## src/rtl/sv12_lrm_p0816_b_dly_sched.sv

```systemverilog
// Sequenced delay-selection controller: scans a programmable table of conditional
// A->Y path delays one entry per clock and returns the minimum matching rise/fall.
module sv12_lrm_p0816_b_dly_sched #(
    parameter int N_ENT     = 5,
    parameter int MW        = 3,
    parameter int DW        = 8,
    parameter int DFLT_RISE = 6,
    parameter int DFLT_FALL = 9,
    parameter int IW        = $clog2(N_ENT)
) (
    input  logic          clk,
    input  logic          rst,
    input  logic          cfg_we,
    input  logic [IW-1:0] cfg_idx,
    input  logic          cfg_en,
    input  logic [MW-1:0] cfg_mask,
    input  logic [DW-1:0] cfg_rise,
    input  logic [DW-1:0] cfg_fall,
    input  logic          req_valid,
    input  logic [MW-1:0] req_mode,
    output logic          req_ready,
    output logic          rsp_valid,
    input  logic          rsp_ready,
    output logic [DW-1:0] rsp_rise,
    output logic [DW-1:0] rsp_fall,
    output logic [N_ENT-1:0] rsp_hits,
    output logic          rsp_cond,
    output logic          busy
);

    typedef enum logic [1:0] {IDLE, SCAN, DONE} state_t;

    state_t state_q, state_d;

    logic          en_q   [N_ENT];
    logic [MW-1:0] mask_q [N_ENT];
    logic [DW-1:0] rise_q [N_ENT];
    logic [DW-1:0] fall_q [N_ENT];

    logic [MW-1:0]    mode_q;
    logic [DW-1:0]    acc_rise_q, acc_fall_q;
    logic [N_ENT-1:0] hits_q;
    logic [IW-1:0]    idx_q;

    logic             last_ent;
    logic             cur_hit;
    logic [DW-1:0]    cur_rise, cur_fall;
    logic [DW-1:0]    rise_fold, fall_fold;
    logic [N_ENT-1:0] hits_fold;

    function automatic logic [MW-1:0] rst_mask(input int i);
        case (i)
            0: return MW'(5);
            1: return MW'(4);
            2: return MW'(3);
            3: return MW'(2);
            4: return MW'(1);
            default: return '0;
        endcase
    endfunction

    function automatic logic [DW-1:0] rst_rise(input int i);
        case (i)
            0: return DW'(5);
            1: return DW'(4);
            2: return DW'(6);
            3: return DW'(3);
            4: return DW'(7);
            default: return '0;
        endcase
    endfunction

    function automatic logic [DW-1:0] rst_fall(input int i);
        case (i)
            0: return DW'(9);
            1: return DW'(8);
            2: return DW'(5);
            3: return DW'(2);
            4: return DW'(7);
            default: return '0;
        endcase
    endfunction

    // NOTE: the table is a small register file, not a RAM, so it takes the async
    // reset; a reset must reload the default delays, not just clear control state.
    always_ff @(posedge clk or posedge rst) begin
        if (rst) begin
            for (int i = 0; i < N_ENT; i++) begin
                en_q[i]   <= (i < 5);
                mask_q[i] <= rst_mask(i);
                rise_q[i] <= rst_rise(i);
                fall_q[i] <= rst_fall(i);
            end
        end else if (cfg_we && int'(cfg_idx) < N_ENT) begin
            en_q[cfg_idx]   <= cfg_en;
            mask_q[cfg_idx] <= cfg_mask;
            rise_q[cfg_idx] <= cfg_rise;
            fall_q[cfg_idx] <= cfg_fall;
        end
    end

    // NOTE: every signal gets a default before the case/loop so no latch is inferred.
    always_comb begin
        cur_hit   = 1'b0;
        cur_rise  = '0;
        cur_fall  = '0;
        hits_fold = hits_q;
        for (int i = 0; i < N_ENT; i++) begin
            if (idx_q == IW'(i)) begin
                cur_hit      = en_q[i] && ((mode_q & mask_q[i]) != '0);
                cur_rise     = rise_q[i];
                cur_fall     = fall_q[i];
                hits_fold[i] = hits_q[i] | cur_hit;
            end
        end
        rise_fold = (cur_hit && cur_rise < acc_rise_q) ? cur_rise : acc_rise_q;
        fall_fold = (cur_hit && cur_fall < acc_fall_q) ? cur_fall : acc_fall_q;
        last_ent  = (state_q == SCAN) && (idx_q == IW'(N_ENT - 1));
    end

    // NOTE: sequential state uses non-blocking assignments so every register
    // samples pre-edge values regardless of process ordering.
    always_ff @(posedge clk or posedge rst) begin
        if (rst) state_q <= IDLE;
        else     state_q <= state_d;
    end

    always_comb begin
        state_d = state_q;
        case (state_q)
            IDLE:    if (req_valid) state_d = SCAN;
            SCAN:    if (last_ent)  state_d = DONE;
            DONE:    if (rsp_ready) state_d = IDLE;
            default: state_d = IDLE;
        endcase
    end

    always_comb begin
        req_ready = (state_q == IDLE);
        busy      = (state_q != IDLE);
    end

    always_ff @(posedge clk or posedge rst) begin
        if (rst) begin
            mode_q     <= '0;
            acc_rise_q <= '0;
            acc_fall_q <= '0;
            hits_q     <= '0;
            idx_q      <= '0;
            rsp_valid  <= 1'b0;
            rsp_rise   <= '0;
            rsp_fall   <= '0;
            rsp_hits   <= '0;
            rsp_cond   <= 1'b0;
        end else begin
            case (state_q)
                IDLE: if (req_valid) begin
                    mode_q     <= req_mode;
                    acc_rise_q <= '1;
                    acc_fall_q <= '1;
                    hits_q     <= '0;
                    idx_q      <= '0;
                end
                SCAN: begin
                    acc_rise_q <= rise_fold;
                    acc_fall_q <= fall_fold;
                    hits_q     <= hits_fold;
                    idx_q      <= idx_q + 1'b1;
                    if (last_ent) begin
                        rsp_valid <= 1'b1;
                        rsp_hits  <= hits_fold;
                        rsp_cond  <= |hits_fold;
                        rsp_rise  <= (|hits_fold) ? rise_fold : DW'(DFLT_RISE);
                        rsp_fall  <= (|hits_fold) ? fall_fold : DW'(DFLT_FALL);
                    end
                end
                DONE: if (rsp_ready) rsp_valid <= 1'b0;
                default: ;
            endcase
        end
    end

endmodule

```

## config.mk

```make
export PLATFORM = ihp-sg13g2
export DESIGN_NAME = sv12_lrm_p0816_b_dly_sched
export DESIGN_NICKNAME = d
export VERILOG_FILES = /design/src/rtl/sv12_lrm_p0816_b_dly_sched.sv
export SDC_FILE = /design/constraint.sdc
export NUM_CORES = 1
export LEC_CHECK = 0
export ABC_AREA = 1
export BUFFER_PORTS_ARGS = -buffer_cell sg13g2_buf_2
export CORE_UTILIZATION = 25
export CTS_CLUSTER_DIAMETER = 60
export DETAILED_ROUTE_END_ITERATION = 8
export PLACE_DENSITY = 0.47
export SLEW_MARGIN = 5
export SYNTH_ARGS = -nofsm -noshare
export SYNTH_HDL_FRONTEND = slang
export SYNTH_SLANG_ARGS = --single-unit
```

## constraint.sdc

```tcl
create_clock -name clk -period 4.1 [get_ports clk]
set_clock_uncertainty 0.2 [all_clocks]
set_input_delay 0.82 -clock clk [delete_from_list [all_inputs] [get_ports clk]]
set_output_delay 0.82 -clock clk [all_outputs]
set_load 0.01 [all_outputs]
```

==> metrics.txt, run 1 <==
status complete, but fails checks; failing checks fanout limit; Setup WS pre-CTS 1.71 ns; grt Metal3 use 0.0969; Metal4 Usage GRT 0.000430; Final Wtd Congestion 0.465; Synthesized Nets 843; Static Leak 2.37 µW; worst path cell trace buf_1 > nor2_2 > nand2_1 > buf_1 > o21ai_1 > nor2_2 > nor2b_1 > nor2_1 > nand2_1 > nand2_2 > nand2_2 > nand2_2 > nand2_2 > nand2_2 > nand2_2 > nand2_2 > nand3_1 > nand2_1; die width 265 µm; vias 5812; placed insts 901; final WL 27.6 mm; Crit. End Element flip-flop; actual slew at the worst max-slew pin 0.442 ns; Well Taps 0; post_cts resized 0; Worst Path Arrival 2.29 ns; clk sink count 152; Slowest-stage cell, CP buf_1; switching fraction of total power 0.273; post-synth cell types 31; Most Used Layer, Global Route Metal2; # IOs 56; Syn Area/Cell 16.3 µm²; pins over their fanout limit 1; root buffer cell buf_8; Min-Delay Endpoint rise_q[24]; crit path max fanout 8; non-filler cells, final 958; Comb pwr share 0.240; # DRC 0; crit-path most repeated cell nand2_2; delay of the slowest critical-path stage 0.24 ns; worst vdd ir 4800 µV; r2r startpoint idx_q[2]; share of layout cells above drive strength 1 0.180; Hold Crit Class flip-flop to flip-flop; Sequential Power Share 0.470; number of nets in the layout 983; setup_tns 0 ns; final hold violations 0; final-report max-slew violation count 0; Mapped Cells 812; Clock Power Share 0.290; # setup viols final 0; Metal2 Usage GRT 0.116; post-route ant nets 0; final setup margin 1.86 ns; WHS Path Cells 2; top cell type's share of synthesized area 0.563; P_int 4220 µW; WP data required 4.15 ns; Final HPWL DP 20.8 mm; # hold bufs at CTS 0; kind of start point of the critical path flip-flop; antenna violations before repair 0; Layout area overhead 15.8%; vias per inst 6.07; reg-to-reg critical path endpoint rsp_fall[2]; Main synth FF type dfrbpq_1; Tmin final 2.24 ns; largest area contributor in the netlist dfrbpq_1; placeable core area 52000 µm²; Tcrit/Tclk final 0.546; leading cell types by count after synthesis nand2_1, dfrbpq_1, o21ai_1, inv_1, nand3_1; PortBufs 55; GRT Total Usage 0.0530; HP Start rise_q[24]; diode count 0; worst skew pair latency 0.37 ns; Clock Tree Buf Depth 3; Initial Util 0.254; R2R Setup Slk 1.86 ns; vias in the first global route 6403; Design Power 5820 µW; cell row count 60; total global routing overflow 0; largest net degree at the start of global routing 17; Setup Buffers After CTS 0; Die Span Y 265 µm; clock slew at reported path FFs 0.03 ns; drt wl/cell 28.8 µm; power per cell area 380 nW/µm²; Synth area leaders dfrbpq_1, nand2_1, o21ai_1, nand3_1, inv_1; Max H-tree Level 5; Reg2Reg Depth 18; Ys Warns 1; RSZ-0062 raised after global routing no; Fmax 447 MHz; first drt pass iteration count 4; number of CTS-inserted buffers 49; first-pass GRT wire length 42.7 mm; drt initial violations 193; dpl cell area 13800 µm²; Synth Register Bits 152; Post-Syn Area 13200 µm²; die area 70200 µm²; crit path kind flip-flop to flip-flop; top-count cell post-synth nand2_1; net switching power of the design 1590 µW; max-capacitance violation count 0; relative slew slack 0.824; sequential share of the synthesized area 0.563; post-route cell area 15300 µm²; CTS tree done
[power by group through the flow]
stage | sequential, µW | combinational (µW) | clock (µW)
6_report | 2730 | 1400 | 1690
3_3_place_gp | 2750 | 1410 | 0
5_1_grt | 2770 | 1590 | 1780
4_1_cts | 2740 | 1420 | 1700
3_5_place_dp | 2750 | 1420 | 0
2_1_floorplan | 2720 | 1090 | 0
[through the flow]
step | util | hold WS [ns]
final | 0.294 | 0.0847
after CTS | 0.294 | 0.0875
after floorplan | - | 0.0656
after detailed placement | 0.265 | 0.0793
after global routing | 0.294 | 0.0995
after global placement | 0.265 | 0.0759
[cells by family after synthesis]
family / Yosys count / share of synthesized area
AND/OR/NAND/NOR: 371 / 0.236
multiplexers: 3 / 0.00412
flip-flops: 152 / 0.563
buffers and inverters: 109 / 0.0679
AO/OA/AOI/OAI: 177 / 0.129
[area by class of cell]
type,instances,area [µm²]
Timing Repair Buffer,128,1030
Sequential cell,152,7450
Inverter,70,415
Multi-Input combinational cell,551,4880
Fill cell,3526,36700
Clock inverter,8,43.5
Clock buffer,49,1500
[critical path: cells and delay by family, from the launching register on]
family	cells	cell delay (ns)
and+or+nand+nor	15	1.12
buffers and inverters	2	0.45
DFF	1	0.21
AOI/OAI and AO/OA	1	0.12
[layout by cell type (no fill, tap or decap), types with 32 or more instances in the layout]
cell      count
a21oi_1      32
buf_1        72
buf_2        56
buf_8        33
dfrbpq_1    152
inv_1        71
nand2_1     182
nand3_1      59
nor2_1       43
o21ai_1     116
[registers in the layout, summed over array words and instances (netlist names)]
| register | cells |
|---|---|
| mask_q | 15 |
| rsp_rise | 8 |
| mode_q | 3 |
| rsp_cond | 1 |
| idx_q | 3 |
| rsp_valid | 1 |
| en_q | 5 |
| acc_fall_q | 8 |
| hits_q | 5 |
| fall_q | 40 |
| state_q | 2 |
| rsp_hits | 5 |
| rsp_fall | 8 |
| rise_q | 40 |
| acc_rise_q | 8 |
[per-layer routing]
layer,up-vias,wire [µm]
Metal1,3077,-
Metal2,2702,13500
Metal3,33,13900
Metal4,0,216
Metal5,-,0
[how the worst max path moves through the flow]
stage / from / to / slack (ns) / depth (start not counted)
2_1_floorplan: rst / acc_fall_q[0] / 0.28 / 1
5_1_grt: idx_q[2] / rsp_rise[4] / 1.62 / 12
3_3_place_gp: rst / rsp_rise[4] / 1.70 / 6
4_1_cts: idx_q[2] / rsp_rise[4] / 1.83 / 18
3_5_place_dp: rst / rsp_hits[1] / 1.71 / 6
6_report: idx_q[2] / rsp_fall[2] / 1.86 / 18
Note: power is estimated with default switching activity, not from simulation.
==> run 2: changes to the inputs <==
--- a/config.mk
+++ b/config.mk
@@ -5,12 +5,12 @@
 export SDC_FILE = /design/constraint.sdc
 export NUM_CORES = 1
 export LEC_CHECK = 0
-export ABC_AREA = 1
+export ABC_AREA = 0
 export BUFFER_PORTS_ARGS = -buffer_cell sg13g2_buf_2
 export CORE_UTILIZATION = 25
 export CTS_CLUSTER_DIAMETER = 60
 export DETAILED_ROUTE_END_ITERATION = 8
-export PLACE_DENSITY = 0.47
+export PLACE_DENSITY = 0.48
 export SLEW_MARGIN = 5
 export SYNTH_ARGS = -nofsm -noshare
 export SYNTH_HDL_FRONTEND = slang
==> constraint.sdc (replaced) <==
create_clock -name clk -period 1.8 [get_ports clk]
set_clock_uncertainty 0.2 [all_clocks]
set_input_delay 0.36 -clock clk [delete_from_list [all_inputs] [get_ports clk]]
set_output_delay 0.36 -clock clk [all_outputs]
set_load 0.01 [all_outputs]
==> metrics.txt, run 2 <==
max-capacitance violation count 0 (unchanged); first-pass GRT wire length 48.0 mm (+12%); # setup viols final 28 (+28); Slowest-stage cell, CP dfrbpq_2; Final HPWL DP 24.2 mm (+16%); final setup margin -0.131 ns (-1.99 ns); Synth Register Bits 152 (unchanged); # IOs 56 (unchanged); WL Metal3 16.0 mm (+16%); WHS Path Cells 2 (unchanged); Tmin final 1.93 ns (-0.306 ns); relative slew slack 0.868 (+0.0442); root buffer cell buf_8; Layout area overhead 29.0%; drt initial violations 260 (+35%); Worst Path Arrival 1.95 ns (-0.34 ns); RSZ-0062 raised after global routing yes; setup_tns -2.32 ns (-2.32 ns); status complete, but fails checks; delay of the slowest critical-path stage 0.22 ns (-0.02 ns); number of nets in the layout 1079 (+9.8%); diode count 0 (unchanged); Design Power 15200 µW (+160%); # DRC 0 (unchanged); Well Taps 0 (unchanged); cell row count 61 (+1.7%); Final Wtd Congestion 0.477 (+2.6%); share of layout cells above drive strength 1 0.181 (+0.00167); Max H-tree Level 5 (unchanged); power per cell area 855 nW/µm² (+130%); Ys Warns 1 (unchanged); Tcrit/Tclk final 1.07 (+0.527); most common cell after layout, fill and taps aside buf_1; pins over their fanout limit 1 (unchanged); Metal4 WL 648 µm (+200%); Static Leak 2.39 µW (+0.59%); worst vdd ir 10500 µV (+120%); CTS tree done; multi-input logic area 5530 µm² (+13%); Final Util 0.329 (+0.0349); Clock Tree Buf Depth 3 (unchanged); failing checks fanout limit, setup timing; worst path cell trace buf_8 > mux2_1 > a221oi_1 > buf_1 > a21o_1 > a22oi_1 > a21o_1 > nand3_1 > buf_4 > nand2_2 > buf_8 > a221oi_1; Synth area leaders dfrbpq_1, mux2_1, o21ai_1, nand2_1, a221oi_1; top-count cell post-synth dfrbpq_1; kind of start point of the critical path flip-flop; worst skew pair latency 0.37 ns (about the same); Main synth FF type dfrbpq_1; Top Registers fall_q (40), rise_q (40), mask_q (15); die width 270 µm (+1.9%); leading cell types by count after synthesis dfrbpq_1, mux2_1, nand2_1, o21ai_1, nor2_1; number of CTS-inserted buffers 49 (unchanged); post-route cell area 17800 µm² (+16%); largest net degree at the start of global routing 17 (unchanged); flip-flop and latch area 7450 µm² (about the same); drt wl/cell 29.4 µm (+2.4%); PortBufs 55 (unchanged); non-filler cells, final 1054 (+10%); crit path kind flip-flop to flip-flop; total global routing overflow 0 (unchanged); Syn Area/Cell 18.9 µm² (+16%); GRT Total Usage 0.0573 (+0.00436); Fmax 518 MHz (+16%); dpl cell area 15300 µm² (+11%); Post-Syn Area 13800 µm² (+4.4%); post-synth cell types 33 (+6.5%); WP data required 1.82 ns (-2.33 ns); largest area contributor in the netlist dfrbpq_1; vias 6396 (+10%); placed insts 932 (+3.4%); vias per inst 6.07 (about the same); post-route ant nets 0 (unchanged); placeable core area 54100 µm² (+4.0%); crit path max fanout 7 (-1); top cell type's share of synthesized area 0.539 (-0.0239); Fillers 3521 (-0.14%); Initial Util 0.255 (+0.00107); Hold Crit Class input pin to flip-flop; most frequent cells in the layout buf_1, dfrbpq_1, mux2_1; Crit. End Element flip-flop; vias in the first global route 7100 (+11%); actual slew at the worst max-slew pin 0.331 ns (-0.111 ns); final WL 31.0 mm (+13%); Synthesized Nets 762 (-9.6%); clk sink count 152 (unchanged); antenna violations before repair 0 (unchanged); clock slew at reported path FFs 0.03 ns (about the same); Mapped Cells 731 (-10%); Reg2Reg Depth 12 (-6); final hold violations 0 (unchanged); die area 72900 µm² (+3.9%); final-report max-slew violation count 0 (unchanged); routed length on Metal2 14.4 mm (+6.5%); Die Span Y 270 µm (+1.9%); sequential share of the synthesized area 0.539 (-0.0239); first drt pass iteration count 4 (unchanged)
run 2: cell types whose count changed after synthesis, sizes merged, moves of 22 or more:
cell,delta
nand3,-22
mux2,+91
o21ai,-57
nand2,-147
inv,-27
a221oi,+22
run 2: area by class of cell:
type,instances,share of cell area
inverters,43,0.0140
repair buffers,316,0.171
flip-flops and latches,152,0.418
multi-input cells,486,0.310
clock buffers,49,0.0844
clock inverters,8,0.00244
run 2: cell families (layout without fill, tap and decap cells):
logic type | count (synthesis) | after routing | share of synthesized area
AO/OA/AOI/OAI | 145 | 145 | 0.112
multiplexers | 95 | 95 | 0.126
flip-flops | 152 | 152 | 0.539
buffers and inverters | 93 | 416 | 0.0651
AND/OR/NAND/NOR | 246 | 246 | 0.157
run 2: report_power, final:
group	internal [µW]	switching, µW
registers	5910	456
logic	2570	2480
clock network	2650	1180
run 2: critical path: cells and delay by family (launching register included):
| family | cells | cell delay, ns |
|---|---|---|
| mux | 1 | 0.15 |
| simple gates | 2 | 0.12 |
| buf+inv | 4 | 0.42 |
| compound gates | 5 | 0.66 |
| flops | 1 | 0.22 |
run 2: metrics by stage:
step	hold slack (ns)	setup slack, ns
2_1_floorplan	0.0603	0.0314
3_3_place_gp	0.0705	-0.249
3_5_place_dp	0.0740	-0.243
4_1_cts	0.00530	-0.0980
5_1_grt	0.00606	-0.241
6_report	0.0317	-0.131
run 2: metal layers:
layer | track usage | up-vias | share of wire
Metal1 | - | 3380 | -
Metal4 | 0.00212 | 0 | 0.021
Metal2 | 0.118 | 2940 | 0.46
Metal5 | 0 | - | 0
Metal3 | 0.110 | 76 | 0.52
run 2: timing repair:
action | 4_1_cts | 5_1_grt
hold buffers | 21 | 0
setup buffers | 37 | 11
pin swaps | 52 | 21
hold endpoints to repair | 52 | 0
setup endpoints to repair | 28 | 31
gates resized for setup | 42 | 10
run 2: worst paths after layout:
check / startpoint / to / slack (ns)
max: idx_q[2] / acc_fall_q[2] / -0.13
min: cfg_rise[5] / rise_q[21] / 0.03
max reg2reg: idx_q[2] / acc_fall_q[2] / -0.13
min reg2reg: mask_q[7] / mask_q[7] / 0.08
max in group asynchronous: rst / fall_q[16] / 0.85
min in group asynchronous: rst / fall_q[5] / 0.04
==> run 3: changes to the inputs <==
--- a/config.mk
+++ b/config.mk
@@ -11,6 +11,7 @@
 export CTS_CLUSTER_DIAMETER = 60
 export DETAILED_ROUTE_END_ITERATION = 8
 export PLACE_DENSITY = 0.48
+export SKIP_LAST_GASP = 1
 export SLEW_MARGIN = 5
 export SYNTH_ARGS = -nofsm -noshare
 export SYNTH_HDL_FRONTEND = slang
==> metrics.txt, run 3 (synthesized netlist as in run 2, its figures left out) <==
status complete, but fails checks; failing checks fanout limit, setup timing; number of CTS-inserted buffers 49 (unchanged); number of nets in the layout 1080 (+0.093%); die width 270 µm (unchanged); Fillers 3520 (-0.028%); Final Wtd Congestion 0.477 (unchanged); Worst Setup SP idx_q[2]; placeable core area 54100 µm² (unchanged); Die Span Y 270 µm (unchanged); drt wl/cell 29.5 µm (about the same); Design Power 15200 µW (about the same); vias per inst 6.08 (+0.12%); Tmin final 1.92 ns (-0.00685 ns); delay of the slowest critical-path stage 0.22 ns (about the same); clock slew at reported path FFs 0.03 ns (about the same); antenna violations before repair 0 (unchanged); # DRC 0 (unchanged); power per cell area 855 nW/µm² (about the same); relative slew slack 0.868 (about the same); clk sink count 152 (unchanged); worst path cell trace buf_8 > mux2_1 > a221oi_1 > buf_1 > a21o_1 > a22oi_1 > a21o_1 > nand3_1 > buf_4 > nand2_2 > buf_8 > a221oi_1; RSZ-0062 raised after global routing yes; Max H-tree Level 5 (unchanged); multi-input logic area 5530 µm² (about the same); Fmax 520 MHz (+0.36%); Well Taps 0 (unchanged); Top Registers fall_q (40), rise_q (40), mask_q (15); share of layout cells above drive strength 1 0.180 (-0.00112); Worst Path Arrival 1.94 ns (about the same); # setup viols final 28 (unchanged); Crit. End Element flip-flop; die area 72900 µm² (unchanged); final WL 31.1 mm (+0.18%); Static Leak 2.39 µW (about the same); Initial Util 0.255 (unchanged); cell row count 61 (unchanged); r2r startpoint idx_q[2]; Final HPWL DP 24.2 mm (unchanged); flip-flop and latch area 7450 µm² (unchanged); worst vdd ir 10500 µV (about the same); drt initial violations 242 (-6.9%); CTS tree done; final setup margin -0.124 ns (+0.00685 ns); Slowest-stage cell, CP dfrbpq_2; Clock Tree Buf Depth 3 (unchanged); first-pass GRT wire length 48.0 mm (unchanged); HP Start cfg_rise[5]; # IOs 56 (unchanged); final hold violations 0 (unchanged); GRT Total Usage 0.0573 (unchanged); most frequent cells in the layout buf_1, dfrbpq_1, mux2_1; Crit path buffers/inverters 4 (unchanged); total global routing overflow 0 (unchanged); most common cell after layout, fill and taps aside buf_1; first drt pass iteration count 4 (unchanged); crit path kind flip-flop to flip-flop; worst skew pair latency 0.37 ns (about the same); Hold Crit Class input pin to flip-flop; crit path max fanout 7 (unchanged); pins over their fanout limit 1 (unchanged); Clock Power Share 0.251 (about the same); kind of start point of the critical path flip-flop; P_int 11100 µW (about the same); WP data required 1.82 ns (about the same); post-route cell area 17800 µm² (about the same); switching fraction of total power 0.270 (about the same); diode count 0 (unchanged); final-report max-slew violation count 0 (unchanged); Sequential Power Share 0.418 (about the same); delay-heaviest family, CP compound AO/OA/AOI/OAI gates; largest net degree at the start of global routing 17 (unchanged); PortBufs 55 (unchanged); max-capacitance violation count 0 (unchanged); actual slew at the worst max-slew pin 0.331 ns (+0.000237 ns); vias in the first global route 7100 (unchanged); vias 6410 (+0.22%); dpl cell area 15300 µm² (unchanged); Layout area overhead 29.1% (about the same); net switching power of the design 4110 µW (about the same); Tcrit/Tclk final 1.07 (-0.00381); Comb pwr share 0.331 (about the same); root buffer cell buf_8; post-route ant nets 0 (unchanged)
run 3: changes by cell type in the layout (fill, tap and decap cells not counted), sizes merged:
cell,before,now
buf,344,345
run 3: routing by layer:
metal	wire length, µm	up-vias	track usage
Metal1	-	3377	-
Metal4	604	2	0.00212
Metal3	16000	83	0.110
Metal5	17	-	0
Metal2	14400	2948	0.118
run 3: power groups by stage:
stage	sequential [µW]	combinational, µW	clock, µW
final	6360	5050	3830
after global routing	6470	5580	4020
after CTS	6380	4970	3860
after detailed placement	6400	4380	0
after global placement	6400	4360	0
after floorplan	6270	2910	0
run 3: stage by stage:
step                       util  std cells  setup WS (ns)  TNS (ns)  hold slack (ns)
final                     0.330       1055         -0.124     -2.42           0.0319
after global routing      0.330       1055         -0.241     -5.88          0.00606
after CTS                 0.328       1046        -0.0980     -1.87          0.00530
after detailed placement  0.283        932         -0.243     -5.58           0.0740
after global placement    0.283        932         -0.249     -5.52           0.0705
after floorplan               -        731         0.0314         0           0.0603
run 3: worst register-to-register path, stage delays in order, from the launching register on:
cell and delay, ns:
dfrbpq_2 0.22, buf_8 0.10, mux2_1 0.15, a221oi_1 0.21, buf_1 0.12, a21o_1 0.10, a22oi_1 0.08, a21o_1 0.14
nand3_1 0.05, buf_4 0.11, nand2_2 0.07, buf_8 0.09, a221oi_1 0.14
run 3: worst paths after layout:
check | slack, ns | end | depth (start not counted)
setup / recovery | -0.12 | acc_fall_q[2] | 12
max in group asynchronous | 0.85 | fall_q[16] | 5
min in group asynchronous | 0.04 | fall_q[5] | 2
setup reg to reg | -0.12 | acc_fall_q[2] | 12
hold / removal | 0.03 | rise_q[21] | 2
hold reg to reg | 0.08 | mask_q[7] | 2
run 3: layout make-up:
| cell class | count | area share |
|---|---|---|
| Inverter | 43 | 0.0140 |
| Multi-Input combinational cell | 486 | 0.310 |
| Timing Repair Buffer | 317 | 0.171 |
| Sequential cell | 152 | 0.418 |
| Clock buffer | 49 | 0.0843 |
| Clock inverter | 8 | 0.00244 |
run 3: what timing repair did:
action	4_1_cts	5_1_grt
hold buffers	21	0
gates cloned	0	0
endpoints found under the setup margin	28	31
setup buffers	37	11
hold endpoints to repair	52	0
gates resized for setup	42	9
pin swaps	51	21
